$ cat config.mk
export PLATFORM = asap7
export DESIGN_NAME = mm_wb_buffer
export DESIGN_NICKNAME = d
export VERILOG_FILES = /design/src/rtl/mm_wb_buffer.sv
export SDC_FILE = /design/constraint.sdc
export NUM_CORES = 2
export LEC_CHECK = 0
export BUFFER_PORTS_ARGS = -buffer_cell BUFx2_ASAP7_75t_R
export CORE_MARGIN = 1.5
export CORE_UTILIZATION = 55
export CORNER = WC
export CTS_BUF_LIST = BUFx8_ASAP7_75t_R BUFx16f_ASAP7_75t_R
export CTS_CLUSTER_DIAMETER = 8
export DETAILED_ROUTE_END_ITERATION = 7
export PLACE_DENSITY = 0.73
export REMOVE_ABC_BUFFERS = 1
export SLEW_MARGIN = 20
export SYNTH_ARGS = -nofsm -noshare
export SYNTH_HDL_FRONTEND = slang
export SYNTH_SLANG_ARGS = --single-unit
$ cat constraint.sdc
# times in ps, capacitances in fF
create_clock -name clk -period 1445 [get_ports clk]
set_clock_uncertainty 15 [all_clocks]
set_input_delay 289 -clock clk [delete_from_list [all_inputs] [get_ports clk]]
set_output_delay 289 -clock clk [all_outputs]
set_load 3 [all_outputs]
$ cat src/rtl/mm_wb_buffer.sv
`default_nettype none
// ============================================================================
//  Module   : mm_wb_buffer
//  Purpose  : Result write-back buffer for the matrix unit. Captures up to 16
//             result rows of 16 bytes from the MXU and packs them into masked
//             128-bit RAM line writes starting at an arbitrary byte address.
//             Unaligned tiles straddle line boundaries: each line combines the
//             head of row k with the tail of row k-1.
//  Ports    :
//    clk, rst                    clock, synchronous active-high reset
//    lsu_mm_wb_ctrl_*            tile descriptor (row_len, col_len,
//                                start_addr) with vld/rdy handshake
//    mxu_mm_wb_res_vld/data      one result row per cycle, no backpressure
//    lsu_mm_wb_ram_write_*       line write request (vld/gnt, addr, data,
//                                byte mask) to the shared RAM port
//    lsu_mm_wb_done              one-cycle pulse when the tile is written
//  Revision : 1.0  initial release
// ============================================================================
module mm_wb_buffer (
  input  logic         clk,
  input  logic         rst,
  input  logic         lsu_mm_wb_ctrl_vld,
  output logic         lsu_mm_wb_ctrl_rdy,
  input  logic [3:0]   lsu_mm_wb_ctrl_row_len,
  input  logic [3:0]   lsu_mm_wb_ctrl_col_len,
  input  logic [11:0]  lsu_mm_wb_ctrl_start_addr,
  input  logic         mxu_mm_wb_res_vld,
  input  logic [127:0] mxu_mm_wb_res_data,
  output logic         lsu_mm_wb_ram_write_vld,
  input  logic         lsu_mm_wb_ram_write_gnt,
  output logic [7:0]   lsu_mm_wb_ram_write_addr,
  output logic [127:0] lsu_mm_wb_ram_write_data,
  output logic [15:0]  lsu_mm_wb_ram_write_mask,
  output logic         lsu_mm_wb_done
);

  typedef enum logic [1:0] {
    ST_IDLE = 2'd0,
    ST_BUSY = 2'd1,
    ST_DONE = 2'd2
  } state_e;

  state_e         state_q, state_d;
  logic [3:0]     row_len_q, row_len_d;
  logic [3:0]     col_len_q, col_len_d;
  logic [11:0]    start_q, start_d;
  logic [4:0]     rcv_q, rcv_d;      // rows captured so far
  logic [4:0]     lin_q, lin_d;      // index of the line currently offered
  logic           rdy_q, rdy_d;
  logic           vld_q, vld_d;
  logic           done_q, done_d;
  logic [7:0]     addr_q, addr_d;
  logic [127:0]   data_q, data_d;
  logic [15:0]    mask_q, mask_d;

  logic [127:0]   store_q [16];

  // Byte mask of line k. The column span of a row, shifted by the start
  // offset, covers 32 byte positions: the low half lands in line k (head
  // of row k), the high half spills into line k+1 (tail of row k).
  function automatic logic [15:0] line_mask(input logic [4:0] k,
                                            input logic [4:0] rows,
                                            input logic [3:0] off,
                                            input logic [3:0] col);
    logic [31:0] span;
    logic [15:0] head;
    logic [15:0] tail;
    span = {16'h0000, 16'hFFFF >> (4'd15 - col)} << off;
    head = (k < rows)  ? span[15:0]  : 16'h0000;
    tail = (k != 5'd0) ? span[31:16] : 16'h0000;
    return head | tail;
  endfunction

  // Current-line view, used to decide advancement this cycle
  logic [4:0] rows_q;
  logic [3:0] off_q;
  logic [4:0] nl_q;
  logic       row_acc;
  logic       cur_ready;
  logic       adv;

  // Next-line view, used to compute the registered outputs
  logic [4:0]   rows_n;
  logic [3:0]   off_n;
  logic         ready_n;
  logic         busy_n;
  logic [15:0]  mask_n;
  logic [127:0] row_h;
  logic [127:0] row_t;
  logic [255:0] head_sh;
  logic [255:0] tail_sh;
  logic [127:0] line_n;

  always_comb begin
    rows_q    = {1'b0, row_len_q} + 5'd1;
    off_q     = start_q[3:0];
    nl_q      = rows_q + {4'd0, (off_q != 4'd0)};
    row_acc   = (state_q == ST_BUSY) && mxu_mm_wb_res_vld &&
                (rcv_q <= {1'b0, row_len_q});
    // The final tail-only line needs no new row: its source row was
    // captured before the preceding line could be granted.
    cur_ready = (rcv_q > lin_q) || ((lin_q == rows_q) && (off_q != 4'd0));
    // A ready line with an empty mask is dropped without a request.
    adv       = (vld_q && lsu_mm_wb_ram_write_gnt) ||
                (cur_ready && (mask_q == 16'h0000));

    state_d   = state_q;
    row_len_d = row_len_q;
    col_len_d = col_len_q;
    start_d   = start_q;
    rcv_d     = rcv_q;
    lin_d     = lin_q;

    case (state_q)
      ST_IDLE: begin
        if (lsu_mm_wb_ctrl_vld) begin
          row_len_d = lsu_mm_wb_ctrl_row_len;
          col_len_d = lsu_mm_wb_ctrl_col_len;
          start_d   = lsu_mm_wb_ctrl_start_addr;
          rcv_d     = 5'd0;
          lin_d     = 5'd0;
          state_d   = ST_BUSY;
        end
      end
      ST_BUSY: begin
        rcv_d = rcv_q + {4'd0, row_acc};
        if (adv) begin
          lin_d = lin_q + 5'd1;
          if (lin_q == nl_q - 5'd1) begin
            state_d = ST_DONE;
          end
        end
      end
      ST_DONE: begin
        state_d = ST_IDLE;
      end
      default: begin
        state_d = ST_IDLE;
      end
    endcase

    // Outputs are registered, so they are built from the next-state view.
    // A row being captured this very cycle is forwarded from the input so
    // its line can be offered on the following cycle.
    rows_n  = {1'b0, row_len_d} + 5'd1;
    off_n   = start_d[3:0];
    busy_n  = (state_d == ST_BUSY);
    ready_n = (rcv_d > lin_d) || ((lin_d == rows_n) && (off_n != 4'd0));
    mask_n  = line_mask(lin_d, rows_n, off_n, col_len_d);

    row_h = (row_acc && (rcv_q == lin_d)) ?
            mxu_mm_wb_res_data : store_q[lin_d[3:0]];
    row_t = (row_acc && (rcv_q == lin_d - 5'd1)) ?
            mxu_mm_wb_res_data : store_q[lin_d[3:0] - 4'd1];

    // Head bytes shift up by the offset within line k; tail bytes are
    // what shifts out of the top of row k-1.
    head_sh = {128'h0, row_h} << {off_n, 3'b000};
    tail_sh = {128'h0, row_t} << {off_n, 3'b000};
    line_n  = head_sh[127:0] | tail_sh[255:128];

    vld_d  = busy_n && ready_n && (mask_n != 16'h0000);
    mask_d = busy_n ? mask_n : 16'h0000;
    addr_d = busy_n ? (start_d[11:4] + {3'b000, lin_d}) : 8'h00;
    data_d = 128'h0;
    for (int i = 0; i < 16; i++) begin
      data_d[i*8 +: 8] = (busy_n && mask_n[i]) ? line_n[i*8 +: 8] : 8'h00;
    end
    rdy_d  = (state_d == ST_IDLE);
    done_d = (state_d == ST_DONE);
  end

  always_ff @(posedge clk) begin
    if (rst) begin
      state_q   <= ST_IDLE;
      row_len_q <= 4'd0;
      col_len_q <= 4'd0;
      start_q   <= 12'h000;
      rcv_q     <= 5'd0;
      lin_q     <= 5'd0;
      rdy_q     <= 1'b1;
      vld_q     <= 1'b0;
      done_q    <= 1'b0;
      addr_q    <= 8'h00;
      data_q    <= 128'h0;
      mask_q    <= 16'h0000;
    end else begin
      state_q   <= state_d;
      row_len_q <= row_len_d;
      col_len_q <= col_len_d;
      start_q   <= start_d;
      rcv_q     <= rcv_d;
      lin_q     <= lin_d;
      rdy_q     <= rdy_d;
      vld_q     <= vld_d;
      done_q    <= done_d;
      addr_q    <= addr_d;
      data_q    <= data_d;
      mask_q    <= mask_d;
    end
  end

  // Row storage carries no reset; the row counter defines which entries
  // are meaningful.
  always_ff @(posedge clk) begin
    if (!rst && row_acc) begin
      store_q[rcv_q[3:0]] <= mxu_mm_wb_res_data;
    end
  end

  assign lsu_mm_wb_ctrl_rdy       = rdy_q;
  assign lsu_mm_wb_ram_write_vld  = vld_q;
  assign lsu_mm_wb_ram_write_addr = addr_q;
  assign lsu_mm_wb_ram_write_data = data_q;
  assign lsu_mm_wb_ram_write_mask = mask_q;
  assign lsu_mm_wb_done           = done_q;

endmodule
`default_nettype wire

$ cat asap7_excerpts/config.mk
# Some lines of asap7/config.mk
# A value set with ?= is a default, which the design's own settings replace.
export DONT_USE_CELLS          = *x1p*_ASAP7* *xp*_ASAP7*
export DONT_USE_CELLS          += SDF* ICG*
export MIN_ROUTING_LAYER       ?= M2
export MIN_CLK_ROUTING_LAYER   ?= M4
export MAX_ROUTING_LAYER       ?= M7
$ cat asap7_excerpts/tech.lef
# Some lines of asap7/lef/asap7_tech_1x_201209.lef
LAYER M2
  TYPE ROUTING ;
  DIRECTION HORIZONTAL ;
  WIDTH 0.018 ;
  PITCH 0.045 0.036 ;
END M2
LAYER M3
  TYPE ROUTING ;
  DIRECTION VERTICAL ;
  PITCH 0.036 ;
  WIDTH 0.018 ;
END M3
LAYER M4
  TYPE ROUTING ;
  DIRECTION HORIZONTAL ;
  PITCH 0.048 ;
  WIDTH 0.024 ;
END M4
LAYER M5
  TYPE ROUTING ;
  DIRECTION VERTICAL ;
  PITCH 0.048 ;
  WIDTH 0.024 ;
END M5
LAYER M6
  TYPE ROUTING ;
  DIRECTION HORIZONTAL ;
  PITCH 0.064 ;
  WIDTH 0.032 ;
END M6
LAYER M7
  TYPE ROUTING ;
  DIRECTION VERTICAL ;
  PITCH 0.064 ;
  WIDTH 0.032 ;
  TYPE ROUTING ;
  DIRECTION VERTICAL ;
END M7
# Some lines of asap7/lef/asap7sc7p5t_28_R_1x_220121a.lef
SITE asap7sc7p5t
  CLASS CORE ;
  SIZE 0.054 BY 0.270 ;
END asap7sc7p5t
$ cat asap7_excerpts/setRC.tcl
# Some lines of asap7/setRC.tcl
# Resistance in kohm and capacitance in fF, per um of wire. Final timing uses extracted values instead.
set_layer_rc -layer M2 -resistance 4.62311E-02 -capacitance 1.84542E-01
set_layer_rc -layer M3 -resistance 3.63251E-02 -capacitance 1.53955E-01
set_layer_rc -layer M4 -resistance 2.03083E-02 -capacitance 1.89434E-01
set_layer_rc -layer M5 -resistance 1.93005E-02 -capacitance 1.71593E-01
set_layer_rc -layer M6 -resistance 1.18619E-02 -capacitance 1.76146E-01
set_layer_rc -layer M7 -resistance 1.25311E-02 -capacitance 1.47030E-01
set_wire_rc -signal -resistance 3.23151E-02 -capacitance 1.73323E-01
set_wire_rc -clock -resistance 5.13971E-02 -capacitance 1.44549E-01
$ cat asap7_excerpts/cells.lib
/* Excerpt of the cell library that the flow read, with its values unchanged. It holds, for a
   selection of cell families, the type with the most total area after synthesis. It also covers
   part of the worst setup path after synthesis. Some of that path's arcs have their delay table,
   with only the index points near the path's slews and loads. Where several tables fit an arc's
   edges, the slowest sets its delay; tables that set no delay on this path are left out. Further
   tables are examples, with their first few index points only. Units and nominal conditions, the
   same in each file, are given once. Everything else is left out. */
/* asap7/lib/NLDM/asap7sc7p5t_AO_RVT_SS_nldm_211120.lib.gz */
library (asap7sc7p5t_AO_RVT_SS_nldm_211120) {
  delay_model : table_lookup;
  capacitive_load_unit (1,ff);
  leakage_power_unit : "1pW";
  time_unit : "1ps";
  voltage_unit : "1V";
  input_threshold_pct_fall : 50;
  input_threshold_pct_rise : 50;
  nom_temperature : 100;
  nom_voltage : 0.63;
  output_threshold_pct_fall : 50;
  output_threshold_pct_rise : 50;
  slew_lower_threshold_pct_fall : 10;
  slew_lower_threshold_pct_rise : 10;
  slew_upper_threshold_pct_fall : 90;
  slew_upper_threshold_pct_rise : 90;
  operating_conditions (PVT_0P63V_100C) {
    process : 1;
    temperature : 100;
    voltage : 0.63;
  }
  lu_table_template (delay_template_7x7_x1) {
    variable_1 : input_net_transition;
    variable_2 : total_output_net_capacitance;
  }
  cell (AO32x1_ASAP7_75t_R) {
    area : 0.11664;
    pin (Y) {
      direction : output;
      function : "(A1 * A2 * A3) + (B1 * B2)";
      timing () {
        related_pin : "A2";
        timing_sense : positive_unate;
        timing_type : combinational;
        when : "(A1 * A3 * B1 * !B2)";
        cell_rise (delay_template_7x7_x1) {
          index_1 ("40, 80, 160");
          index_2 ("0.72, 1.44, 2.88, 5.76");
          values ( \
            "41.4981, 47.4199, 57.7068, 76.7396", \
            "49.4339, 55.4756, 65.9371, 85.0961", \
            "60.6815, 67.0039, 77.599, 96.9493" \
          );
        }
      }
    }
    pin (A1) {
      direction : input;
      capacitance : 0.466978;
    }
    pin (A2) {
      direction : input;
      capacitance : 0.382854;
    }
    pin (A3) {
      direction : input;
      capacitance : 0.431154;
    }
    pin (B1) {
      direction : input;
      capacitance : 0.415392;
    }
    pin (B2) {
      direction : input;
      capacitance : 0.373094;
    }
  }
}
/* asap7/lib/NLDM/asap7sc7p5t_OA_RVT_SS_nldm_211120.lib.gz */
library (asap7sc7p5t_OA_RVT_SS_nldm_211120) {
  lu_table_template (delay_template_7x7_x1) {
    variable_1 : input_net_transition;
    variable_2 : total_output_net_capacitance;
  }
  cell (OA21x2_ASAP7_75t_R) {
    area : 0.10206;
    leakage_power () {
      value : 2495.68;
    }
    pin (Y) {
      direction : output;
      function : "(A1 * B) + (A2 * B)";
      timing () {
        related_pin : "A2";
        timing_sense : positive_unate;
        timing_type : combinational;
        cell_fall (delay_template_7x7_x1) {
          index_1 ("5, 10");
          index_2 ("2.88, 5.76, 11.52");
          values ( \
            "41.6425, 50.3107, 65.4492", \
            "42.8057, 51.4947, 66.6282" \
          );
        }
      }
    }
    pin (A1) {
      direction : input;
      capacitance : 0.513005;
    }
    pin (A2) {
      direction : input;
      capacitance : 0.542924;
    }
    pin (B) {
      direction : input;
      capacitance : 0.531608;
    }
  }
}
/* asap7/lib/NLDM/asap7sc7p5t_SEQ_RVT_SS_nldm_220123.lib */
library (asap7sc7p5t_SEQ_RVT_SS_nldm_220123) {
  power_lut_template (passive_power_template_7x1) {
    variable_1 : input_transition_time;
  }
  cell (DFFHQNx1_ASAP7_75t_R) {
    area : 0.2916;
    leakage_power () {
      value : 3148.24;
    }
    pin (QN) {
      direction : output;
      function : "IQN";
    }
    pin (CLK) {
      direction : input;
      capacitance : 0.446638;
      internal_power () {
        when : "(!D * !QN)";
        fall_power (passive_power_template_7x1) {
          index_1 ("5, 10");
          values ( \
            "0.451302, 0.449199" \
          );
        }
      }
    }
    pin (D) {
      direction : input;
      capacitance : 0.524726;
    }
    ff (IQN,IQNN) {
      clocked_on : "CLK";
      next_state : "!D";
    }
  }
}
/* asap7/lib/NLDM/asap7sc7p5t_SIMPLE_RVT_SS_nldm_211120.lib.gz */
library (asap7sc7p5t_SIMPLE_RVT_SS_nldm_211120) {
  lu_table_template (delay_template_7x7_x1) {
    variable_1 : input_net_transition;
    variable_2 : total_output_net_capacitance;
  }
  power_lut_template (power_template_7x7_x1) {
    variable_1 : input_transition_time;
    variable_2 : total_output_net_capacitance;
  }
  cell (AND2x2_ASAP7_75t_R) {
    area : 0.08748;
    pin (Y) {
      direction : output;
      function : "(A * B)";
      timing () {
        related_pin : "A";
        timing_sense : positive_unate;
        timing_type : combinational;
        cell_rise (delay_template_7x7_x1) {
          index_1 ("40, 80");
          index_2 ("1.44, 2.88");
          values ( \
            "37.2507, 42.8406", \
            "44.7784, 50.621" \
          );
        }
      }
    }
    pin (A) {
      direction : input;
      capacitance : 0.447496;
    }
    pin (B) {
      direction : input;
      capacitance : 0.490388;
    }
  }
  cell (FAx1_ASAP7_75t_R) {
    area : 0.20412;
    pin (CON) {
      direction : output;
      function : "(!A * !B) + (!A * !CI) + (!B * !CI)";
      timing () {
        related_pin : "CI";
        timing_sense : negative_unate;
        timing_type : combinational;
        when : "(A * !B)";
        cell_fall (delay_template_7x7_x1) {
          index_1 ("10, 20, 40, 80");
          index_2 ("1.44, 2.88");
          values ( \
            "28.1491, 41.0496", \
            "31.3667, 44.2687", \
            "38.2585, 50.8605", \
            "50.4605, 65.0699" \
          );
        }
      }
    }
    pin (SN) {
      direction : output;
      function : "(A * B * !CI) + (A * !B * CI) + (!A * B * CI) + (!A * !B * !CI)";
    }
    pin (A) {
      direction : input;
      capacitance : 1.68142;
    }
    pin (B) {
      direction : input;
      capacitance : 1.83977;
    }
    pin (CI) {
      direction : input;
      capacitance : 1.3961;
    }
  }
  cell (NAND2x1_ASAP7_75t_R) {
    area : 0.08748;
    leakage_power () {
      value : 1019.9;
    }
    pin (Y) {
      direction : output;
      function : "(!A) + (!B)";
      timing () {
        related_pin : "A";
        timing_sense : negative_unate;
        timing_type : combinational;
        cell_rise (delay_template_7x7_x1) {
          index_1 ("10, 20, 40, 80");
          index_2 ("2.88, 5.76, 11.52");
          values ( \
            "30.9931, 49.4975, 86.3887", \
            "34.5319, 53.1347, 90.0094", \
            "42.1174, 60.3528, 97.3364", \
            "56.3233, 75.6876, 112.783" \
          );
        }
      }
      internal_power () {
        related_pin : "B";
        rise_power (power_template_7x7_x1) {
          index_1 ("5, 10");
          index_2 ("0.72, 1.44");
          values ( \
            "0.154834, 0.159677", \
            "0.148475, 0.154539" \
          );
        }
      }
    }
    pin (A) {
      direction : input;
      capacitance : 0.924899;
    }
    pin (B) {
      direction : input;
      capacitance : 0.924444;
    }
  }
  cell (XNOR2x2_ASAP7_75t_R) {
    area : 0.16038;
    pin (Y) {
      direction : output;
      function : "(A * B) + (!A * !B)";
      timing () {
        related_pin : "A";
        timing_sense : negative_unate;
        timing_type : combinational;
        when : "!B";
        cell_fall (delay_template_7x7_x1) {
          index_1 ("20, 40, 80, 160");
          index_2 ("1.44, 2.88");
          values ( \
            "55.9613, 61.532", \
            "62.1239, 67.681", \
            "70.9354, 76.5282", \
            "83.8612, 89.4026" \
          );
        }
      }
    }
    pin (A) {
      direction : input;
      capacitance : 0.902191;
    }
    pin (B) {
      direction : input;
      capacitance : 0.858791;
    }
  }
}
== Word-level counts from Yosys, hierarchy flattened ==
Memory sizes are Yosys's and may differ from the RTL's.
Index checks and enable logic that the tools add are counted.

* Bits in registers: 187
* Logic and storage cells: 149
* RAM bits: 2048
* Output and inout bits: 155
* Memories kept: 1
* Input port bits: 153

* Mux-type cells: 21
* Bitwise gates (word level): 19
* Shift operators: 4
* $add $sub $neg: 10
* Eq/ne operators: 8
* Reduce and logical (&&, ||, !) cells: 55
* Order comparisons: 4

{| class="wikitable"
|+ Memories
! name !! depth !! bits a word !! read ports !! clocked after memory_dff !! wr ports !! line !! source
|-
| store_q || 16 || 128 || 2 || 0 || 1 || 56 || <nowiki>logic [127:0] store_q [16];</nowiki>
|}

{| class="wikitable"
|+ Operator list
! kind !! number
|-
| $mux 128 || 2
|-
| $shl 128x7->256 || 1
|-
| $or 128x128->128 || 1
|-
| $shl 128x7->128 || 1
|-
| $reduce_or 2->1 || 17
|-
| $mux 16 || 2
|-
| $shl 16x4->32 || 1
|-
| $logic_and 1x1->1 || 27
|-
| $eq 5x5->1 || 5
|-
| $mux 12 || 2
|-
| $pmux 5 s2 || 2
|-
| $not 1->1 || 17
|-
| $logic_not 16->1 || 1
|-
| $mux 4 || 4
|-
| $or 16x16->16 || 1
|-
| $reduce_bool 16->1 || 1
|-
| $shr 16x4->16 const A || 1
|-
| $mux 5 || 3
|-
| $add 4x1->5 const B || 2
|-
| $add 5x1->5 || 2
|-
| $gt 5x5->1 || 2
|-
| $sub 5x1->5 const B || 2
|-
| $add 8x5->8 || 1
|-
| $reduce_bool 4->1 || 2
|-
| other kinds (14) || 21
|}

== Depth between registers and ports, before layout ==
* Depth after elaboration: 14
* Mapped depth: 23
* Depth with buffers taken out: 16

== Worst setup path after synthesis ==
Ideal clock, no wire load.

* Path kind: input to register
* From: in lsu_mm_wb_ctrl_vld
* To: reg addr_q[7] (netlist: lsu_mm_wb_ram_write_addr[7])
* Arrival: 1140.4 ps
* Buffers on the path: 6
* Library setup time: 8.7 ps
* Path slack: 280.9 ps
* Stages: 17
* Required time: 1421.3 ps
* Path through: OA21x2 > NAND2x1 > AO32x1 > BUFx3 > BUFx2 > BUFx2 > BUFx2 > BUFx2 > BUFx2 > AND2x2 > FAx1 > FAx1 > FAx1 > FAx1 > AND3x1 > XNOR2x2 > AND2x2

* Word-level cells in the longest chain between the ends: 5
* Elaborated cells on any way between the ends: 10
* Classes of those cells: 1 x add/sub; 1 x eq/ne; 6 x mux; 1 x bitwise; 1 x reduce/logical

{| class="wikitable"
|+ RTL lines
! what !! line !! source
|-
| start, declared || 22 || <nowiki>input logic lsu_mm_wb_ctrl_vld,</nowiki>
|-
| branches (longest 5 deep; another with $add 8x5->8) || - ||
|-
| end signal, assigned || 197 || <nowiki>addr_q <= addr_d;</nowiki>
|-
| end, declared || 52 || <nowiki>logic [7:0] addr_q, addr_d;</nowiki>
|}

Parallel ways; which one is timed is not known.
A chain may end at the register's enable or synchronous reset.

== Final worst setup path ==
* From: reg row_len_q[0]
* To: reg data_q[83] (netlist: lsu_mm_wb_ram_write_data[83])

* Word-level cells in the longest chain between the ends: 14
* Elaborated cells on any way between the ends: 40
* Classes of those cells: 6 x add/sub; 2 x order compare; 5 x eq/ne; 2 x shift; 11 x mux; 3 x bitwise; 10 x reduce/logical; 1 x memory

{| class="wikitable"
|+ RTL lines
! what !! line !! source
|-
| start, declared || 44 || <nowiki>logic [3:0] row_len_q, row_len_d;</nowiki>
|-
| start signal, assigned || 189 || <nowiki>row_len_q <= row_len_d;</nowiki>
|-
| branches (longest 14 deep; another with $mem_v2 16x128) || - ||
|-
| end signal, assigned || 198 || <nowiki>data_q <= data_d;</nowiki>
|-
| end, declared || 53 || <nowiki>logic [127:0] data_q, data_d;</nowiki>
|}

Parallel ways; which one is timed is not known.

== The excerpt's cells in the synthesized netlist ==
{| class="wikitable"
|+ Instances and area
! cell type !! number !! area of all instances (um^2)
|-
| DFFHQNx1 || 2234 || 651.434
|-
| NAND2x1 || 1895 || 165.775
|-
| OA21x2 || 1578 || 161.051
|-
| AND2x2 || 792 || 69.284
|-
| AO32x1 || 170 || 19.829
|-
| XNOR2x2 || 14 || 2.245
|-
| FAx1 || 4 || 0.816
|-
| types not in the excerpt (45) || 9176 || 903.960
|-
| total || 15863 || 1974.394
|}

== Slew, load and delay along the worst setup path after synthesis ==
Ideal clock, no wire load.

* Path kind: input to register
* Arrival at the input port: 289.0 ps

{| class="wikitable"
|+ Arcs
! cell type !! arc !! edge in and out !! input slew (ps) !! load capacitance (fF) !! arc delay (ps)
|-
| OA21x2 || A2->Y || fall->fall || 0.0 || 3.64 || 42.8
|-
| NAND2x1 || A->Y || fall->rise || 29.3 || 4.21 || 46.6
|-
| AO32x1 || A2->Y || rise->rise || 75.5 || 1.63 || 56.0
|-
| BUFx3 || A->Y || rise->rise || 34.5 || 5.12 || 41.0
|-
| BUFx2 || A->Y || rise->rise || 30.8 || 5.57 || 47.9
|-
| BUFx2 || A->Y || rise->rise || 45.1 || 6.07 || 54.0
|-
| BUFx2 || A->Y || rise->rise || 48.8 || 5.87 || 54.3
|-
| BUFx2 || A->Y || rise->rise || 47.5 || 4.91 || 50.8
|-
| BUFx2 || A->Y || rise->rise || 41.0 || 5.96 || 52.6
|-
| AND2x2 || A->Y || rise->rise || 47.9 || 1.39 || 38.5
|-
| FAx1 || CI->CON || rise->fall || 18.9 || 1.84 || 34.6
|-
| FAx1 || B->CON || fall->rise || 58.0 || 1.39 || 55.8
|-
| FAx1 || CI->CON || rise->fall || 77.4 || 1.84 || 53.7
|-
| FAx1 || B->CON || fall->rise || 63.9 || 2.35 || 70.1
|-
| AND3x1 || A->Y || rise->rise || 102.8 || 2.06 || 65.6
|-
| XNOR2x2 || A->Y || rise->fall || 40.4 || 0.49 || 58.5
|-
| AND2x2 || B->Y || fall->fall || 14.2 || 0.52 || 28.6
|}

* Arrival: 1140.4 ps
* Required time: 1421.3 ps
* Path slack: 280.9 ps

==> qor.yml <==
hp-start: "store_q[5][4]"
final_nets: 15200
wl_um: 70600
drv_cap: 0
syn_area_mm2: 0.00197
crit_chain: "XNOR2x1, XNOR2x2, AND4x1, AND3x2, OR3x2, BUFx2, AO32x2, BUFx6f, BUFx5, OA211x2, OR3x1, AO33x2, OA211x2, OR3x1, OA211x2, AO21x1, AO32x1"
r2r_slack_ps: 22
worst-path-buf-inv: 3
hold_path_class: "register to register"
mostFrequentLayoutCells: "DFFHQNx1, NAND2x1, AO21x1"
finalInstanceArea_mm2: 0.00202
grt_pass1_vias: 130000
clk_latency_ps: 170
viasPerCell: 10.3
clock-sinks: 2234
ios: 308
whs_ps: 81.9
path_class: "register to register"
core_mm2: 0.00357
max_freq_mhz: 703
ant_nets: 0
period_needed_ps: 1423
grt-ovfl-total: 0
clockBufferDepth: 4
cts_resized: 0
cp-start-kind: "register"
dr.first_iter.drc_count: 4901
dieHeight_um: 62.9
clock-root-buffer: "BUFx16f"
synth_compound_area_share_pct: 37.2
cts_tree: "done"
cts_made_buffers: 161
setup_viol: 0
rr_startpoint: "row_len_q[0]"
via_count: 163000
synth_warnings: 1
nFillCells: 18400
cts.clk_slew.worst_paths_ps: 22
wl_m2_um: 20200
synth-xor-area-share_pct: 0.156
dieArea_mm2: 0.00396
crit_slowest_cell: "DFFHQNx1"
p_leak_uw: 28.2
synth_area_per_cell_um2: 0.124
cp.required_ps: 1576
tightest_slew_ps: 319
cpPeakStageDelay_ps: 140
hold_depth: 2
n_antenna_cell: 0
grtUsageTotal_pct: 20.1
power_density_mw_per_mm2: 1850
die_x_um: 62.9
cts_hold_buf: 0
drt-pass1-iter-count: 7
synth_comb_area_leader: "compound AO/OA/AOI/OAI gates"
post-place-ws_ps: 91.2
hold_viol_final: 0
reg2reg_depth: 17
port_buffers: 307
finalWeightedCongestion: 0.692
critPathMaxFanout: 66
hold_path_end: "store_q[5][4]"
route.detailed.drc: 0
h-tree-depth: 4
grt_max_degree: 96
critPathCaptureType: "register"
dr_wl_m3_um: 30500
rsz0062_at_grt: "false"
ys_ff_latch: 2234
grt_pass1_wl_um: 94500
synth-simple-area-share_pct: 21.1
yosysUniqueCellTypes: 52
wl_per_cell_um: 4.47
routed-wl-m4_um: 14500
ys_seq_area_share_pct: 33.0
ir_worst_vdd_uv: 1990
relSlewSlack_pct: 0.456
cts_setup_buffers: 0
drive_gt1_share_pct: 34.8
final_common_cell: "DFFHQNx1"
place_area_mm2: 0.00193
synthToLayoutAreaGrowth_pct: 2.28
rows: 221
synth_fa_ha_area_share_pct: 0.108
cpMostUsedCell: "OA211x2"
setup_ws_ps: 22.2
period_share_pct: 98.5
r2r-end: "lsu_mm_wb_ram_write_data[83]"
cp.arrival_ps: 1553
start_util_pct: 55.3
drv_slew: 0
dpl.hpwl_um: 46000
critPathTopFamily: "compound AO/OA/AOI/OAI gates"
synth_cells: 15900
status: "finished clean"
[Yosys cell counts, drive strengths merged]
cell,instances,area share [%]
AND2,793,3.5
OA33,103,0.76
OR4,66,0.34
AND3,202,0.90
AOI21,140,0.83
NAND3,22,0.18
AND5,5,0.030
AO31,29,0.34
OR2,149,0.66
AOI221,115,1.2
AO32,170,1.0
AO221,353,2.6
MAJ,10,0.066
FA,4,0.041
OR3,331,1.5
AO33,24,0.18
OAI21,152,0.90
AOI211,118,1.0
NOR3,13,0.11
OA31,41,0.45
OA22,185,1.4
AO211,53,0.63
OA21,1578,8.2
AND4,60,0.31
AO21,1808,8.0
OAI22,76,0.56
XOR2,3,0.024
OA222,147,1.3
AO222,24,0.21
NAND2,1897,8.4
XNOR2,16,0.13
OA211,965,5.7
OR5,6,0.035
INV,737,1.6
NOR2,1169,5.2
OA221,43,0.51
AO22,135,0.90
BUF,1819,6.8
AOI22,68,0.50
DFFHQN,2234,33
[final cells by class]
type / count / area [µm²] / share of cell area [%]
flip-flops and latches: 2234 / 651 / 32.3
repair buffers: 794 / 80.0 / 3.96
well taps: 665 / 19.4 / 0.960
clock inverters: 107 / 22.7 / 1.12
inverters: 737 / 32.5 / 1.61
multi-input cells: 11100 / 1160 / 57.3
clock buffers: 184 / 57.3 / 2.84
[metrics by stage]
stage                     total power [µW]  TNS [ps]  utilization (%)  cells
final                                 3740         0             56.5  15800
after global routing                  3780         0             56.5  15800
after CTS                             3700         0             56.2  15800
after detailed placement              2410         0             54.0  15500
after global placement                2410         0             53.9  15500
after floorplan                       2350  -2574970                -  14000
[worst min-delay path, cell delays in order (launching register included)]
cell	delay, ps
DFFHQNx1	78
NAND2x1	16
OA21x2	24
[how the worst max path moves through the flow]
stage | start | endpoint | cells after the start
after detailed placement | lsu_mm_wb_ram_write_gnt | lsu_mm_wb_ram_write_data[15] | 16
after CTS | row_len_q[0] | lsu_mm_wb_ram_write_data[37] | 17
final | row_len_q[0] | lsu_mm_wb_ram_write_data[83] | 17
after global placement | lsu_mm_wb_ram_write_gnt | lsu_mm_wb_ram_write_data[42] | 15
after floorplan | row_len_q[0] | lsu_mm_wb_ram_write_data[99] | 16
after global routing | row_len_q[0] | lsu_mm_wb_ram_write_data[13] | 18
[state kept, by name (all words and copies together) (netlist names), 4 cells and up]
name	cells
store_q	2048
lsu_mm_wb_ram_write_data	128
lsu_mm_wb_ram_write_mask	16
start_q	12
lsu_mm_wb_ram_write_addr	8
lin_q	5
rcv_q	5
col_len_q	4
row_len_q	4
[report_power, final]
group | total [µW] | internal (µW) | switching [µW]
sequential | 1610 | 1540 | 57.7
combinational | 791 | 351 | 421
clock | 1350 | 706 | 638
[layer usage]
layer,vias up,track usage (%),share of wire [%]
M4,2485,12.2,21
M1,54500,-,-
M5,311,7.73,6.4
M2,87700,41.8,29
M7,-,0.455,0.29
M6,37,1.11,0.86
M3,17500,37.0,43
[kinds of logic after synthesis]
logic type | count (synthesis)
AO/OA/AOI/OAI | 6327
XOR/XNOR | 19
buffers and inverters | 2556
flip-flops | 2234
AND/OR/NAND/NOR | 4713
adder cells (fa/ha/maj) | 14
Power figures use the tool's default switching activity.
